### config.mk
export PLATFORM = ihp-sg13g2
export DESIGN_NAME = regfile_p_flat
export DESIGN_NICKNAME = d
export VERILOG_FILES = /design/src/rtl/regfile_p_if.sv /design/src/rtl/regfile_p.sv /design/src/flat_wrapper.sv
export SDC_FILE = /design/constraint.sdc
export NUM_CORES = 1
export LEC_CHECK = 0
export BUFFER_PORTS_ARGS = -buffer_cell sg13g2_buf_1
export CAP_MARGIN = 5
export CORE_MARGIN = 22
export CORE_UTILIZATION = 55
export DETAILED_ROUTE_END_ITERATION = 16
export HOLD_SLACK_MARGIN = 0.06
export MAX_ROUTING_LAYER = Metal4
export PLACE_DENSITY = 0.79
export SYNTH_ARGS = -nofsm -noshare
export SYNTH_HDL_FRONTEND = slang
export SYNTH_SLANG_ARGS = --single-unit
### constraint.sdc
create_clock -name clk -period 1.7 [get_ports clk]
set_input_delay 0.17 -clock clk [delete_from_list [all_inputs] [get_ports clk]]
set_output_delay 0.17 -clock clk [all_outputs]
set_load 0.005 [all_outputs]
### src/rtl/regfile_p_if.sv
// Bus bundle for the regfile_p register file: one write port, two read ports,
// plus the ready and rejected-write status flags.
interface regfile_p_if #(
  parameter int DW = 8,
  parameter int AW = 4
);
  logic          we;
  logic [AW-1:0] wa;
  logic [DW-1:0] di;
  logic [AW-1:0] ra0;
  logic [AW-1:0] ra1;
  logic [DW-1:0] do0;
  logic [DW-1:0] do1;
  logic          ready;
  logic          wr_err;

  modport master (
    output we, wa, di, ra0, ra1,
    input  do0, do1, ready, wr_err
  );

  modport slave (
    input  we, wa, di, ra0, ra1,
    output do0, do1, ready, wr_err
  );
endinterface

### src/rtl/regfile_p.sv
// Register file with write-protected constant entries and a power-up loader.
// Optional same-cycle write-to-read forwarding is enabled by REGFILE_P_BYPASS_EN.
module regfile_p #(
  parameter int DW       = 8,
  parameter int AW       = 4,
  parameter int WR_LIMIT = 4,
  parameter logic [(2**AW)*DW-1:0] INIT = 128'h0000_0000_00FE_FCFA_00FF_01FE_FF41_0302
) (
  input logic     clk,
  input logic     rst,
  regfile_p_if.slave bus
);
  localparam int DEPTH = 2**AW;
  localparam logic [0:0] S_INIT = 1'b0;
  localparam logic [0:0] S_RUN  = 1'b1;

  logic [0:0]    state_q, state_d;
  logic [AW-1:0] cnt_q, cnt_d;
  logic          ready_q, ready_d;
  logic          wrErr_q, wrErr_d;
  logic [DW-1:0] mem_q [DEPTH];

  logic wrInRange;
  logic wrAccept;
  logic wrReject;
  logic byp0;
  logic byp1;

  assign wrInRange = (int'(bus.wa) < WR_LIMIT);
  assign wrAccept  = bus.we && ready_q && wrInRange;
  assign wrReject  = bus.we && !(ready_q && wrInRange);

  // The loader walks every entry once, then parks on the last index for good.
  always_comb begin
    state_d = state_q;
    cnt_d   = cnt_q;
    ready_d = ready_q;
    wrErr_d = wrReject;
    if (state_q == S_INIT) begin
      if (cnt_q == {AW{1'b1}}) begin
        state_d = S_RUN;
        ready_d = 1'b1;
      end else begin
        cnt_d = cnt_q + 1'b1;
      end
    end
  end

  always_ff @(posedge clk) begin
    if (rst) begin
      state_q <= S_INIT;
      cnt_q   <= '0;
      ready_q <= 1'b0;
      wrErr_q <= 1'b0;
    end else begin
      state_q <= state_d;
      cnt_q   <= cnt_d;
      ready_q <= ready_d;
      wrErr_q <= wrErr_d;
    end
  end

  // Storage has no reset; a reset only restarts the loader, which then rewrites every entry.
  always_ff @(posedge clk) begin
    if (!rst) begin
      if (state_q == S_INIT) begin
        mem_q[cnt_q] <= INIT[cnt_q*DW +: DW];
      end else if (wrAccept) begin
        mem_q[bus.wa] <= bus.di;
      end
    end
  end

`ifdef REGFILE_P_BYPASS_EN
  assign byp0 = wrAccept && (bus.wa == bus.ra0);
  assign byp1 = wrAccept && (bus.wa == bus.ra1);
`else
  assign byp0 = 1'b0;
  assign byp1 = 1'b0;
`endif

  assign bus.do0    = !ready_q ? '0 : (byp0 ? bus.di : mem_q[bus.ra0]);
  assign bus.do1    = !ready_q ? '0 : (byp1 ? bus.di : mem_q[bus.ra1]);
  assign bus.ready  = ready_q;
  assign bus.wr_err = wrErr_q;
endmodule

### src/flat_wrapper.sv
// flat-port wrapper written by rule: the top's interface ports become plain ports
module regfile_p_flat 
#(
  parameter int DW       = 8,
  parameter int AW       = 4,
  parameter int WR_LIMIT = 4,
  parameter logic [(2**AW)*DW-1:0] INIT = 128'h0000_0000_00FE_FCFA_00FF_01FE_FF41_0302
)
  (clk, rst, bus_we, bus_wa, bus_di, bus_ra0, bus_ra1, bus_do0, bus_do1, bus_ready, bus_wr_err);
  regfile_p_if #(.DW(DW), .AW(AW)) bus_i ();
  input logic clk;
  input logic rst;
  input wire logic [$bits(bus_i.we)-1:0] bus_we;
  input wire logic [$bits(bus_i.wa)-1:0] bus_wa;
  input wire logic [$bits(bus_i.di)-1:0] bus_di;
  input wire logic [$bits(bus_i.ra0)-1:0] bus_ra0;
  input wire logic [$bits(bus_i.ra1)-1:0] bus_ra1;
  output wire logic [$bits(bus_i.do0)-1:0] bus_do0;
  output wire logic [$bits(bus_i.do1)-1:0] bus_do1;
  output wire logic [$bits(bus_i.ready)-1:0] bus_ready;
  output wire logic [$bits(bus_i.wr_err)-1:0] bus_wr_err;
  assign bus_i.we = bus_we;
  assign bus_i.wa = bus_wa;
  assign bus_i.di = bus_di;
  assign bus_i.ra0 = bus_ra0;
  assign bus_i.ra1 = bus_ra1;
  assign bus_do0 = bus_i.do0;
  assign bus_do1 = bus_i.do1;
  assign bus_ready = bus_i.ready;
  assign bus_wr_err = bus_i.wr_err;
  regfile_p #(.DW(DW), .AW(AW), .WR_LIMIT(WR_LIMIT), .INIT(INIT)) u_core (.clk(clk), .rst(rst), .bus(bus_i));
endmodule
# Word-level counts from Yosys, hierarchy flattened
# Memories as Yosys holds them, arrays and structs flattened.
# Index checks and enable logic that the tools add are counted.
# totals
regBits	7
ramBits	128
input_bits	23
output_inout_bits	18
word_cells	33
memories	1
# classes
add_sub_neg	1
magnitude_cmp	1
eq_ne	1
shift	1
muxes	14
bitwise_logic	2
n_reduce_logical	8
# mem_list
memory	depth	word_bits	rd	rd_clocked_by_memory_dff	wr	line	text
u_core.mem_q	16	8	2	0	1	regfile_p.sv:21	logic [DW-1:0] mem_q [DEPTH];
# op_table
op	count
variable part select 128 x 8 -> 8 bit (first input constant)	1
two-way mux 8 bit	3
two-way mux 1 bit	10
OR reduction 8 bit	1
adder 4 x 1 -> 4 bit (second input constant)	1
equality test 4 bit (second input constant)	1
logical AND 1 bit	4
< comparator 4 x 3 -> 1 bit (second input constant)	1
two-way mux 4 bit	1
AND reduction 2 bit	2
inverter 1 bit	2
zero test 1 bit	1

# Depth between registers and ports, before layout
# Gate-level depths: netlist (run 1).
# logic_depth
word_depth	8
mapped_depth	8
depth_no_buf	5

# Worst setup path after synthesis (run 1)
# OpenSTA, ideal clock, no wires.
# synth_path
path_kind	input -> output
from	input bus_ra1[2]
to	output bus_do1[2]
t_arrival_ns	1.007
required_ns	1.530
path_slack_ns	0.523
path_stages	6
n_path_buf	3
path_cell_list	buf_1 > buf_4 > buf_4 > mux4_1 > mux2_1 > a21o_1
# synth_via
elab_chain_len	2
# synth_rtl
item	line	text
start: declaration	flat_wrapper.sv:17	input wire logic [$bits(bus_i.ra1)-1:0] bus_ra1;
memory (16 x 8 bit)	n/a	
two-way mux 8 bit	regfile_p.sv:83	assign bus.do1 = !ready_q ? '0 : (byp1 ? bus.di : mem_q[bus.ra1]);
end: declaration	flat_wrapper.sv:19	output wire logic [$bits(bus_i.do1)-1:0] bus_do1;
# No other way between the ends.

# Worst setup path after layout (run 1)
# layout_path
from	register u_core.ready_q (netlist: u_core.bus.ready)
to	output bus_do0[0]
# layout_via
elab_chain_len	1
# layout_rtl
item	line	text
start: declaration	regfile_p.sv:19	logic ready_q, ready_d;
start signal: assignment	regfile_p.sv:58	ready_q <= ready_d;
two-way mux 8 bit	regfile_p.sv:82	assign bus.do0 = !ready_q ? '0 : (byp0 ? bus.di : mem_q[bus.ra0]);
end: declaration	flat_wrapper.sv:18	output wire logic [$bits(bus_i.do0)-1:0] bus_do0;
# No other way between the ends.

==> reports/metrics.csv, run 1 <==
metric,value,unit
cpPeakStageDelay,0.25,ns
cp.required,1.53,ns
wl_per_cell,29.5,um
crit_arrival,1.44,ns
cts_root_buf,buf_8,
synth-simple-area-share,0.121,
synth_compound_area_frac,0.132,
num_vias,6350,
status,"complete, but fails checks",
clock_latency,0.37,ns
core_area,0.0255,sq mm
p_total,10.0,mW
dr.first_iter.drc_count,462,
antenna_found_initial,0,
netlist_area,0.0142,sq mm
cp.buffers_inverters,1,
seq_power_share,0.507,
max-slew-margin-rel,0.784,
critical-path-slowest-cell,nand2_1,
cts.clk_slew.worst_paths,0.03,ns
final_util,0.675,
dp.cells,961,
synth_xor_area_frac,0.00102,
r2r_start,u_core.state_q,
antennaDiodeCount,0,
tap-cell-count,0,
dieHeight,205,um
max-vdd-ir-drop,0.0103,V
synthToLayoutAreaGrowth,21.0,%
grt_pass1_wl,46.0,mm
cts_buffer_depth,3,
cp_max_fo,5,
cts_made_buffers,49,
chipWidth,205,um
pin_count,41,
grt_pass1_vias,6512,
timing.hold.worst_path_depth,3,
path_delay_family,simple AND/OR/NAND/NOR gates,
cts_sinks,140,
synth_cells,765,
hold_viol,0,
period_minus_slack,1.61,ns
drv_fanout,1,
grt_overflow,0,
finalMaxSlewViolations,0,
ys_ff_latch,140,
worst_pin_slew,0.542,ns
hold_end,u_core.mem_q[13][0],
finClkSkew,0.00698,ns
gr-usage-all-layers,0.135,
io_buffers,40,
num_rows,42,
internal_power,8.16,mW
violations,fanout limit,
drive_above_1_share,0.0937,
tns,0,ns
reg2regPathDepth,8,
antenna_left,0,
avgSynthCellArea,18.6,sq um
start_util,0.558,
die-area,0.0420,sq mm
drt_pre_antenna_iters,5,
fmax,621,MHz
final_net_count,1038,
cts_tree,done,
ys_warn_count,1,
setup_violations,0,
p_comb_frac,0.091,
synth_comb_area_leader,multiplexers,
synthMuxAreaShare,0.194,
htreeDepth,5,
drv_cap,0,
wirelength,30.2,mm
routabilityCongestion,0.663,
cellLeakagePower,638,nW
min_from,bus_di[0],
vias_per_cell,6.20,
period_share,0.947,
grt_start_max_net_pins,17,
p_sw,1.85,mW
final_cell_mix,"dfrbpq_1, tiehi, o21ai_1",
pwr_density_cell,581,mW/mm^2
fin_cells,1025,
worstSetupEndpointType,primary output,
synth.yosys.seq_area_share,0.482,
switching_share,0.185,
synth_cell_types,36,
clkPwrFrac,0.402,
drc,0,
crit_chain,"nand2_1, nor3_1, a21oi_1, o21ai_1, buf_1",
hpwlAfterDp,23.2,mm
min_path_type,input port to flip-flop,
start_kind,flip-flop,
rrSetupSlack,0.26,ns
r2r_end,u_core.mem_q[0][0],
path_class,flip-flop to primary output,
hold_ws,0.205,ns
==> worst reg2reg max path, stage by stage, from the launching register on <==
cell and delay (ns):
dfrbpq_1 0.21, nand3b_1 0.12, nor4_2 0.14, buf_8 0.13, buf_2 0.12, nand2b_2 0.06, o21ai_1 0.09, buf_1 0.23
mux2_1 0.21
==> how the worst max path moves through the flow <==
stage,startpoint,to,slack (ns),cells past startpoint
2_1_floorplan,bus_ra1[2],bus_do1[2],0.52,6
3_3_place_gp,rst,u_core.mem_q[0][7],0.20,9
3_5_place_dp,rst,u_core.mem_q[0][0],0.22,9
4_1_cts,u_core.bus.ready,bus_do1[3],0.05,4
5_1_grt,u_core.bus.ready,bus_do0[3],-0.005,5
6_report,u_core.bus.ready,bus_do0[0],0.09,5
==> layer usage <==
| metal | vias up | routed length (um) | GRT usage |
|---|---|---|---|
| Metal1 | 3216 | - | - |
| Metal2 | 2863 | 14900 | 0.239 |
| Metal3 | 271 | 13200 | 0.153 |
| Metal4 | 0 | 2070 | 0.00908 |
| Metal5 | - | 0 | - |
==> cell usage after synthesis <==
cell type    n  area share
nor2b_1     11      0.0070
mux2_1      61       0.078
inv_4        1     0.00076
or3_1        1     0.00089
nand2b_1    35       0.022
a21o_1       8      0.0071
or2_1        1     0.00064
nand2_1     72       0.037
nand2_2      4      0.0031
nor2_1      38       0.019
nand3_1      8      0.0051
buf_1       23       0.012
a22oi_1     21       0.016
a221oi_1     2      0.0020
nor3_1      14      0.0089
buf_2       28       0.018
buf_16       1      0.0032
tiehi        1     0.00051
dfrbpq_1   140        0.48
xnor2_1      1      0.0010
nand2b_2     1      0.0010
inv_1       52       0.020
a21oi_1     66       0.042
o21ai_1     96       0.061
nor3_2       2      0.0023
buf_8        3      0.0050
nor2b_2      1     0.00089
nand4_1      5      0.0038
mux4_1      43        0.12
mux2_2       1      0.0014
nor4_2       3      0.0046
and2_1       4      0.0025
buf_4       11       0.011
nor2_2       1     0.00076
a21oi_2      4      0.0041
nand3b_1     1     0.00089
==> timing repair <==
action,in CTS,in global routing
resized for setup,0,2
endpoints found under the setup margin,0,3
endpoints found under the hold margin,2,0
setup buffers,0,0
hold buffers,3,0
==> per-stage QoR <==
stage / setup slack, ns / instance area [sq um]
2_1_floorplan: 0.523 / 15300
3_3_place_gp: 0.205 / 15600
3_5_place_dp: 0.216 / 15600
4_1_cts: 0.0487 / 17200
5_1_grt: -0.00524 / 17200
6_report: 0.0897 / 17200
==> state kept, by name, summed over array words and instances, names as in the netlist, named ones only <==
name               flops
u_core.cnt_q           4
u_core.bus.ready       1
u_core.mem_q         128
u_core.state_q         1
u_core.bus.wr_err      1
==> power by group through the flow <==
stage | clock network [mW] | registers (mW) | logic (mW)
after floorplan | 0 | 5.01 | 0.715
after global placement | 0 | 5.09 | 0.864
after detailed placement | 0 | 5.11 | 0.881
after CTS | 4.04 | 5.07 | 0.896
after global routing | 4.21 | 5.11 | 0.984
final | 4.02 | 5.08 | 0.912
==> layout make-up <==
class	instances	area, sq um
fillers	1193	8290
multi-input cells	505	6390
clock inverters	12	65.3
tie cells	140	1020
flip-flops and latches	140	6860
repair buffers	126	1100
clock buffers	49	1500
inverters	53	294
==> cell families after synthesis <==
logic type                Yosys count
AOI/OAI and AO/OA                 197
xor gates and xnor gates            1
buffers and inverters             119
DFF                               140
muxes                             105
other                               1
and+or+nand+nor                   202
Power figures use the tool's default switching activity.
==> inputs of run 2 (changes only) <==
- CORE_ASPECT_RATIO: unset -> 0.7
- PLACE_DENSITY: 0.79 -> 0.75
==> run 2 against run 1 <==
Net effect:
- setup slack better by 0.062 ns
- die area is 0.54% higher
- sequential power hardly changed
- critical endpoint is now bus_do0[5]
- the run still ends with fanout limit unresolved
- via count is 3.8% lower
- cell count is 0.49% lower
- non-clock buffer count is 5 lower
- highest routed layer unchanged
==> reports/metrics.csv, run 2 (synthesis gave the netlist of run 1 again) <==
metric,value,unit,change
status,"complete, but fails checks",,unchanged
violations,fanout limit,,unchanged
routabilityCongestion,0.572,,was 0.663
drv_cap,0,,unchanged
hold_ws,0.112,ns,was 0.205 ns
cts_root_buf,buf_8,,unchanged
crit_chain,"inv_4, nor2_1, and2_1, a22oi_1, o21ai_1, buf_1",,"was nand2_1, nor3_1, a21oi_1, o21ai_1, buf_1"
grt_overflow,0,,unchanged
max-vdd-ir-drop,0.0124,V,was 0.0103 V
vias_per_cell,5.99,,was 6.20
drive_above_1_share,0.0882,,was 0.0937
start_kind,flip-flop,,unchanged
grt_start_max_net_pins,17,,unchanged
chipWidth,236,um,was 205 um
cts_setup_buffers,0,,unchanged
dp.cells,957,,was 961
clock_latency,0.37,ns,about the same
wl_metal3,14.2,mm,was 13.2 mm
finalInstanceArea,0.0171,sq mm,was 0.0172 sq mm
rsz0062_at_grt,false,,
cellLeakagePower,636,nW,was 638 nW
hold_viol,0,,unchanged
regMostFlops,u_core.mem_q,,unchanged
cts.clk_slew.worst_paths,0.02,ns,was 0.03 ns
top_regs,"u_core.mem_q x128, u_core.cnt_q x4",,unchanged
cpPeakStageDelay,0.21,ns,was 0.25 ns
cp.required,1.53,ns,about the same
dr.first_iter.drc_count,234,,was 462
grt_pass1_wl,46.4,mm,was 46.0 mm
htreeDepth,5,,unchanged
path_class,flip-flop to primary output,,unchanged
hpwlAfterDp,23.2,mm,about the same
rrSetupSlack,0.18,ns,was 0.26 ns
io_buffers,40,,unchanged
final_net_count,1033,,was 1038
wl_per_cell,29.4,um,was 29.5 um
die-area,0.0422,sq mm,was 0.0420 sq mm
wl_metal4,870,um,was 2.07 mm
period_minus_slack,1.55,ns,was 1.61 ns
antenna_left,0,,unchanged
antenna_found_initial,0,,unchanged
core_area,0.0254,sq mm,was 0.0255 sq mm
finalMaxSlewViolations,0,,unchanged
cts_tree,done,,unchanged
final_cell_mix,"dfrbpq_1, tiehi, buf_1",,"was dfrbpq_1, tiehi, o21ai_1"
max-slew-margin-rel,0.834,,was 0.784
start_util,0.561,,was 0.558
cts_sinks,140,,unchanged
fmax,646,MHz,was 621 MHz
grt_pass1_vias,6622,,was 6512
tns,0,ns,unchanged
period_share,0.911,,was 0.947
largest_reg_flops,128,,unchanged
synthToLayoutAreaGrowth,20.4,%,was 21.0%
min_path_type,input port to flip-flop,,unchanged
setup_violations,0,,unchanged
crit_arrival,1.38,ns,was 1.44 ns
num_vias,6111,,was 6350
dieHeight,179,um,was 205 um
cp_max_fo,6,,was 5
critical-path-slowest-cell,dfrbpq_1,,was nand2_1
fin_cells,1020,,was 1025
worstSetupEndpointType,primary output,,unchanged
final_util,0.675,,about the same
pin_count,41,,unchanged
tap-cell-count,0,,unchanged
pwr_density_cell,583,mW/mm^2,was 581 mW/mm^2
drv_fanout,1,,unchanged
wirelength,30.0,mm,was 30.2 mm
drc,0,,unchanged
num_rows,35,,was 42
finClkSkew,0.00834,ns,was 0.00698 ns
gr-usage-all-layers,0.136,,was 0.135
wl_metal2,14.9,mm,about the same
drt_pre_antenna_iters,4,,was 5
cts_made_buffers,49,,unchanged
antennaDiodeCount,0,,unchanged
dpl_cell_area,0.0155,sq mm,was 0.0156 sq mm
worst_pin_slew,0.416,ns,was 0.542 ns
cts_buffer_depth,3,,unchanged
[run 2: layer usage]
metal | share of wire | up-vias | track usage
Metal2 | 0.50 | 2792 | 0.228
Metal3 | 0.47 | 122 | 0.167
Metal4 | 0.029 | 0 | 0.00117
Metal1 | - | 3197 | -
Metal5 | 0 | - | -
[run 2: final cells by class]
cell class / instances / area [sq um]
tie cells: 140 / 1020
repair buffers: 121 / 1020
clock inverters: 12 / 65.3
inverters: 53 / 294
clock buffers: 49 / 1500
flip-flops and latches: 140 / 6860
multi-input cells: 505 / 6390
fillers: 1160 / 8250
[run 2: per-stage QoR]
| step | total power, mW | setup slack, ns |
|---|---|---|
| 4_1_cts | 10.0 | 0.0391 |
| 5_1_grt | 10.3 | 0.0384 |
| 3_3_place_gp | 5.95 | 0.220 |
| 6_report | 10.0 | 0.151 |
| 2_1_floorplan | 5.73 | 0.523 |
| 3_5_place_dp | 5.99 | 0.168 |
[run 2: path summary, 6_finish.rpt]
check / start / endpoint / cells past startpoint
setup / recovery: u_core.bus.ready / bus_do0[5] / 6
hold / removal: bus_di[0] / u_core.mem_q[14][0] / 3
setup reg to reg: u_core.state_q / u_core.mem_q[4][1] / 8
hold reg to reg: u_core.mem_q[5][6] / u_core.mem_q[5][6] / 2
[run 2: power breakdown]
group          switching (mW)  internal [mW]
sequential              0.226           4.86
clock                    1.20           2.81
combinational           0.425          0.479
total                    1.86           8.15
[run 2: worst max-delay path: cells and delay by family (launching register included)]
kind,cells,cell delay [ns]
AO/OA/AOI/OAI,2,0.21
buffers and inverters,2,0.19
AND/OR/NAND/NOR,2,0.41
flip-flops,1,0.21
[run 2: repair_timing]
action | CTS | global route
setup endpoints to repair | 0 | 5
hold buffers | 2 | 0
endpoints found under the hold margin | 1 | 0
gates resized for setup | 0 | 2
==> inputs of run 3 (changes only) <==
- REMOVE_ABC_BUFFERS: unset -> 1
==> run 3 against run 2 <==
Net effect:
- the run still ends with fanout limit unresolved
- hold slack worse by 0.011 ns
- routed wire length about the same
- sequential share of layout area about the same
- final area is 0.12% higher
- utilization increased by 0.079 points
- non-clock buffer count increased by 1
- critical path depth is the same
- critical path type unchanged
- largest power group unchanged
- highest routed layer unchanged
==> reports/metrics.csv, run 3 (synthesis gave the netlist of run 1 again) <==
metric,value,unit,change
status,"complete, but fails checks",,unchanged
violations,fanout limit,,unchanged
path_delay_family,buffers and inverters,,was simple AND/OR/NAND/NOR gates
core_area,0.0254,sq mm,unchanged
chipWidth,236,um,unchanged
min_path_type,input port to flip-flop,,unchanged
final_cell_mix,"dfrbpq_1, tiehi, o21ai_1",,"was dfrbpq_1, tiehi, buf_1"
regMostFlops,u_core.mem_q,,unchanged
startpoint,u_core.bus.ready,,unchanged
drt_pre_antenna_iters,5,,was 4
drv_fanout,1,,unchanged
wirelength,30.0,mm,about the same
synthToLayoutAreaGrowth,20.5,%,was 20.4%
r2r_end,u_core.mem_q[0][7],,was u_core.mem_q[4][1]
pwr_density_cell,583,mW/mm^2,about the same
drv_cap,0,,unchanged
htreeDepth,5,,unchanged
cts_made_buffers,49,,unchanged
cts_buffer_depth,3,,unchanged
hold_ws,0.101,ns,was 0.112 ns
num_rows,35,,unchanged
fmax,649,MHz,was 646 MHz
wl_per_cell,29.3,um,was 29.4 um
hpwlAfterDp,22.9,mm,was 23.2 mm
antenna_left,0,,unchanged
largest_reg_flops,128,,unchanged
wl_metal4,1.07,mm,was 870 um
max-vdd-ir-drop,0.00918,V,was 0.0124 V
finClkSkew,0.00839,ns,was 0.00834 ns
grt_pass1_wl,46.1,mm,was 46.4 mm
crit_end,bus_do0[4],,was bus_do0[5]
cts_sinks,140,,unchanged
vias_per_cell,6.23,,was 5.99
num_vias,6361,,was 6111
grt_overflow,0,,unchanged
rsz0062_at_grt,false,,unchanged
start_util,0.561,,unchanged
cts_root_buf,buf_8,,unchanged
cpPeakStageDelay,0.23,ns,was 0.21 ns
grt_start_max_net_pins,17,,unchanged
routabilityCongestion,0.637,,was 0.572
period_minus_slack,1.54,ns,was 1.55 ns
hold_viol,0,,unchanged
cts_setup_buffers,0,,unchanged
crit_path_frequent_cell,buf_1,,
io_buffers,40,,unchanged
dieHeight,179,um,unchanged
rrSetupSlack,0.29,ns,was 0.18 ns
period_share,0.906,,was 0.911
cellLeakagePower,631,nW,was 636 nW
dr.first_iter.drc_count,356,,was 234
cp_max_fo,5,,was 6
top_regs,"u_core.mem_q x128, u_core.cnt_q x4",,unchanged
tns,0,ns,unchanged
clock_latency,0.37,ns,about the same
cts.clk_slew.worst_paths,0.03,ns,was 0.02 ns
cp.buffers_inverters,3,,was 2
path_class,flip-flop to primary output,,unchanged
crit_chain,"inv_4, nor2_1, buf_1, a21oi_1, o21ai_1, buf_1",,"was inv_4, nor2_1, and2_1, a22oi_1, o21ai_1, buf_1"
fillers,1194,,was 1160
cp.required,1.53,ns,about the same
cts_tree,done,,unchanged
r2r_start,u_core.bus.ready,,was u_core.state_q
setup_violations,0,,unchanged
wl_metal2,14.6,mm,was 14.9 mm
start_kind,flip-flop,,unchanged
worst_pin_slew,0.306,ns,was 0.416 ns
pin_count,41,,unchanged
final_net_count,1034,,was 1033
gr-usage-all-layers,0.134,,was 0.136
finalMaxSlewViolations,0,,unchanged
antenna_found_initial,0,,unchanged
crit_arrival,1.37,ns,was 1.38 ns
reg2regPathDepth,8,,unchanged
worstSetupEndpointType,primary output,,unchanged
critical-path-slowest-cell,buf_1,,was dfrbpq_1
path_depth,6,,unchanged
tap-cell-count,0,,unchanged
max-slew-margin-rel,0.878,,was 0.834
grt_pass1_vias,6563,,was 6622
antennaDiodeCount,0,,unchanged
drc,0,,unchanged
die-area,0.0422,sq mm,unchanged
drive_above_1_share,0.101,,was 0.0882
wl_metal3,14.3,mm,was 14.2 mm
==> run 3: cell types whose count changed in the layout (fill, tap and decap cells not counted), sizes merged <==
cell	before	now
buf	168	169
==> run 3: timing repair <==
item / in CTS / in global routing
gates resized for setup: 0 / 2
hold buffers: 2 / 0
endpoints found under the hold margin: 1 / 0
endpoints found under the setup margin: 0 / 2
==> run 3: cell type report <==
| type | instances | area (sq um) | share of cell area |
|---|---|---|---|
| multi-input combinational | 505 | 6400 | 0.373 |
| clock buffer | 49 | 1500 | 0.0876 |
| timing repair buffer | 122 | 1040 | 0.0603 |
| clock inverter | 12 | 65.3 | 0.00380 |
| sequential | 140 | 6860 | 0.399 |
| tie | 140 | 1020 | 0.0592 |
| inverter | 53 | 294 | 0.0171 |
==> run 3: worst register-to-register path: cells and delay by family (launching register included) <==
| kind | cells | stage delay (ns) |
|---|---|---|
| flip-flops | 1 | 0.22 |
| buffers and inverters | 4 | 0.55 |
| AND/OR/NAND/NOR | 2 | 0.21 |
| AO/OA/AOI/OAI | 1 | 0.12 |
| multiplexers | 1 | 0.20 |
==> run 3: worst min-delay path by stage <==
stage	end	cells after the start	slack (ns)	startpoint
after floorplan	flip-flop	1	0.23	rst
after global placement	u_core.mem_q[7][1]	2	0.28	u_core.mem_q[7][1]
after detailed placement	u_core.mem_q[5][1]	2	0.29	u_core.mem_q[5][1]
after CTS	u_core.mem_q[14][2]	3	0.08	bus_di[2]
after global routing	u_core.mem_q[14][2]	3	0.1	bus_di[2]
final	u_core.mem_q[14][2]	3	0.10	bus_di[2]
==> run 3: power breakdown <==
group          switching (mW)  internal [mW]  total, mW
Combinational           0.401          0.476      0.876
Clock                    1.24           2.81       4.05
Sequential              0.217           4.86       5.08
==> run 3: metal layers <==
layer | vias up | GRT usage | share of wire
Metal1 | 3206 | - | -
Metal4 | 0 | 0.00478 | 0.036
Metal5 | - | - | 0
Metal2 | 2958 | 0.225 | 0.49
Metal3 | 197 | 0.163 | 0.48
==> run 3: stage by stage <==
step                      total power [mW]  instance area [sq um]  std cells  utilization  setup WS, ns
after CTS                             9.99                  17200       1021        0.676         0.106
after detailed placement              5.95                  15600        958        0.613         0.227
final                                 10.0                  17200       1021        0.676         0.159
after floorplan                       5.63                  14600        838            -        -0.133
after global placement                5.92                  15600        958        0.613         0.247
after global routing                  10.3                  17200       1021        0.676        0.0856
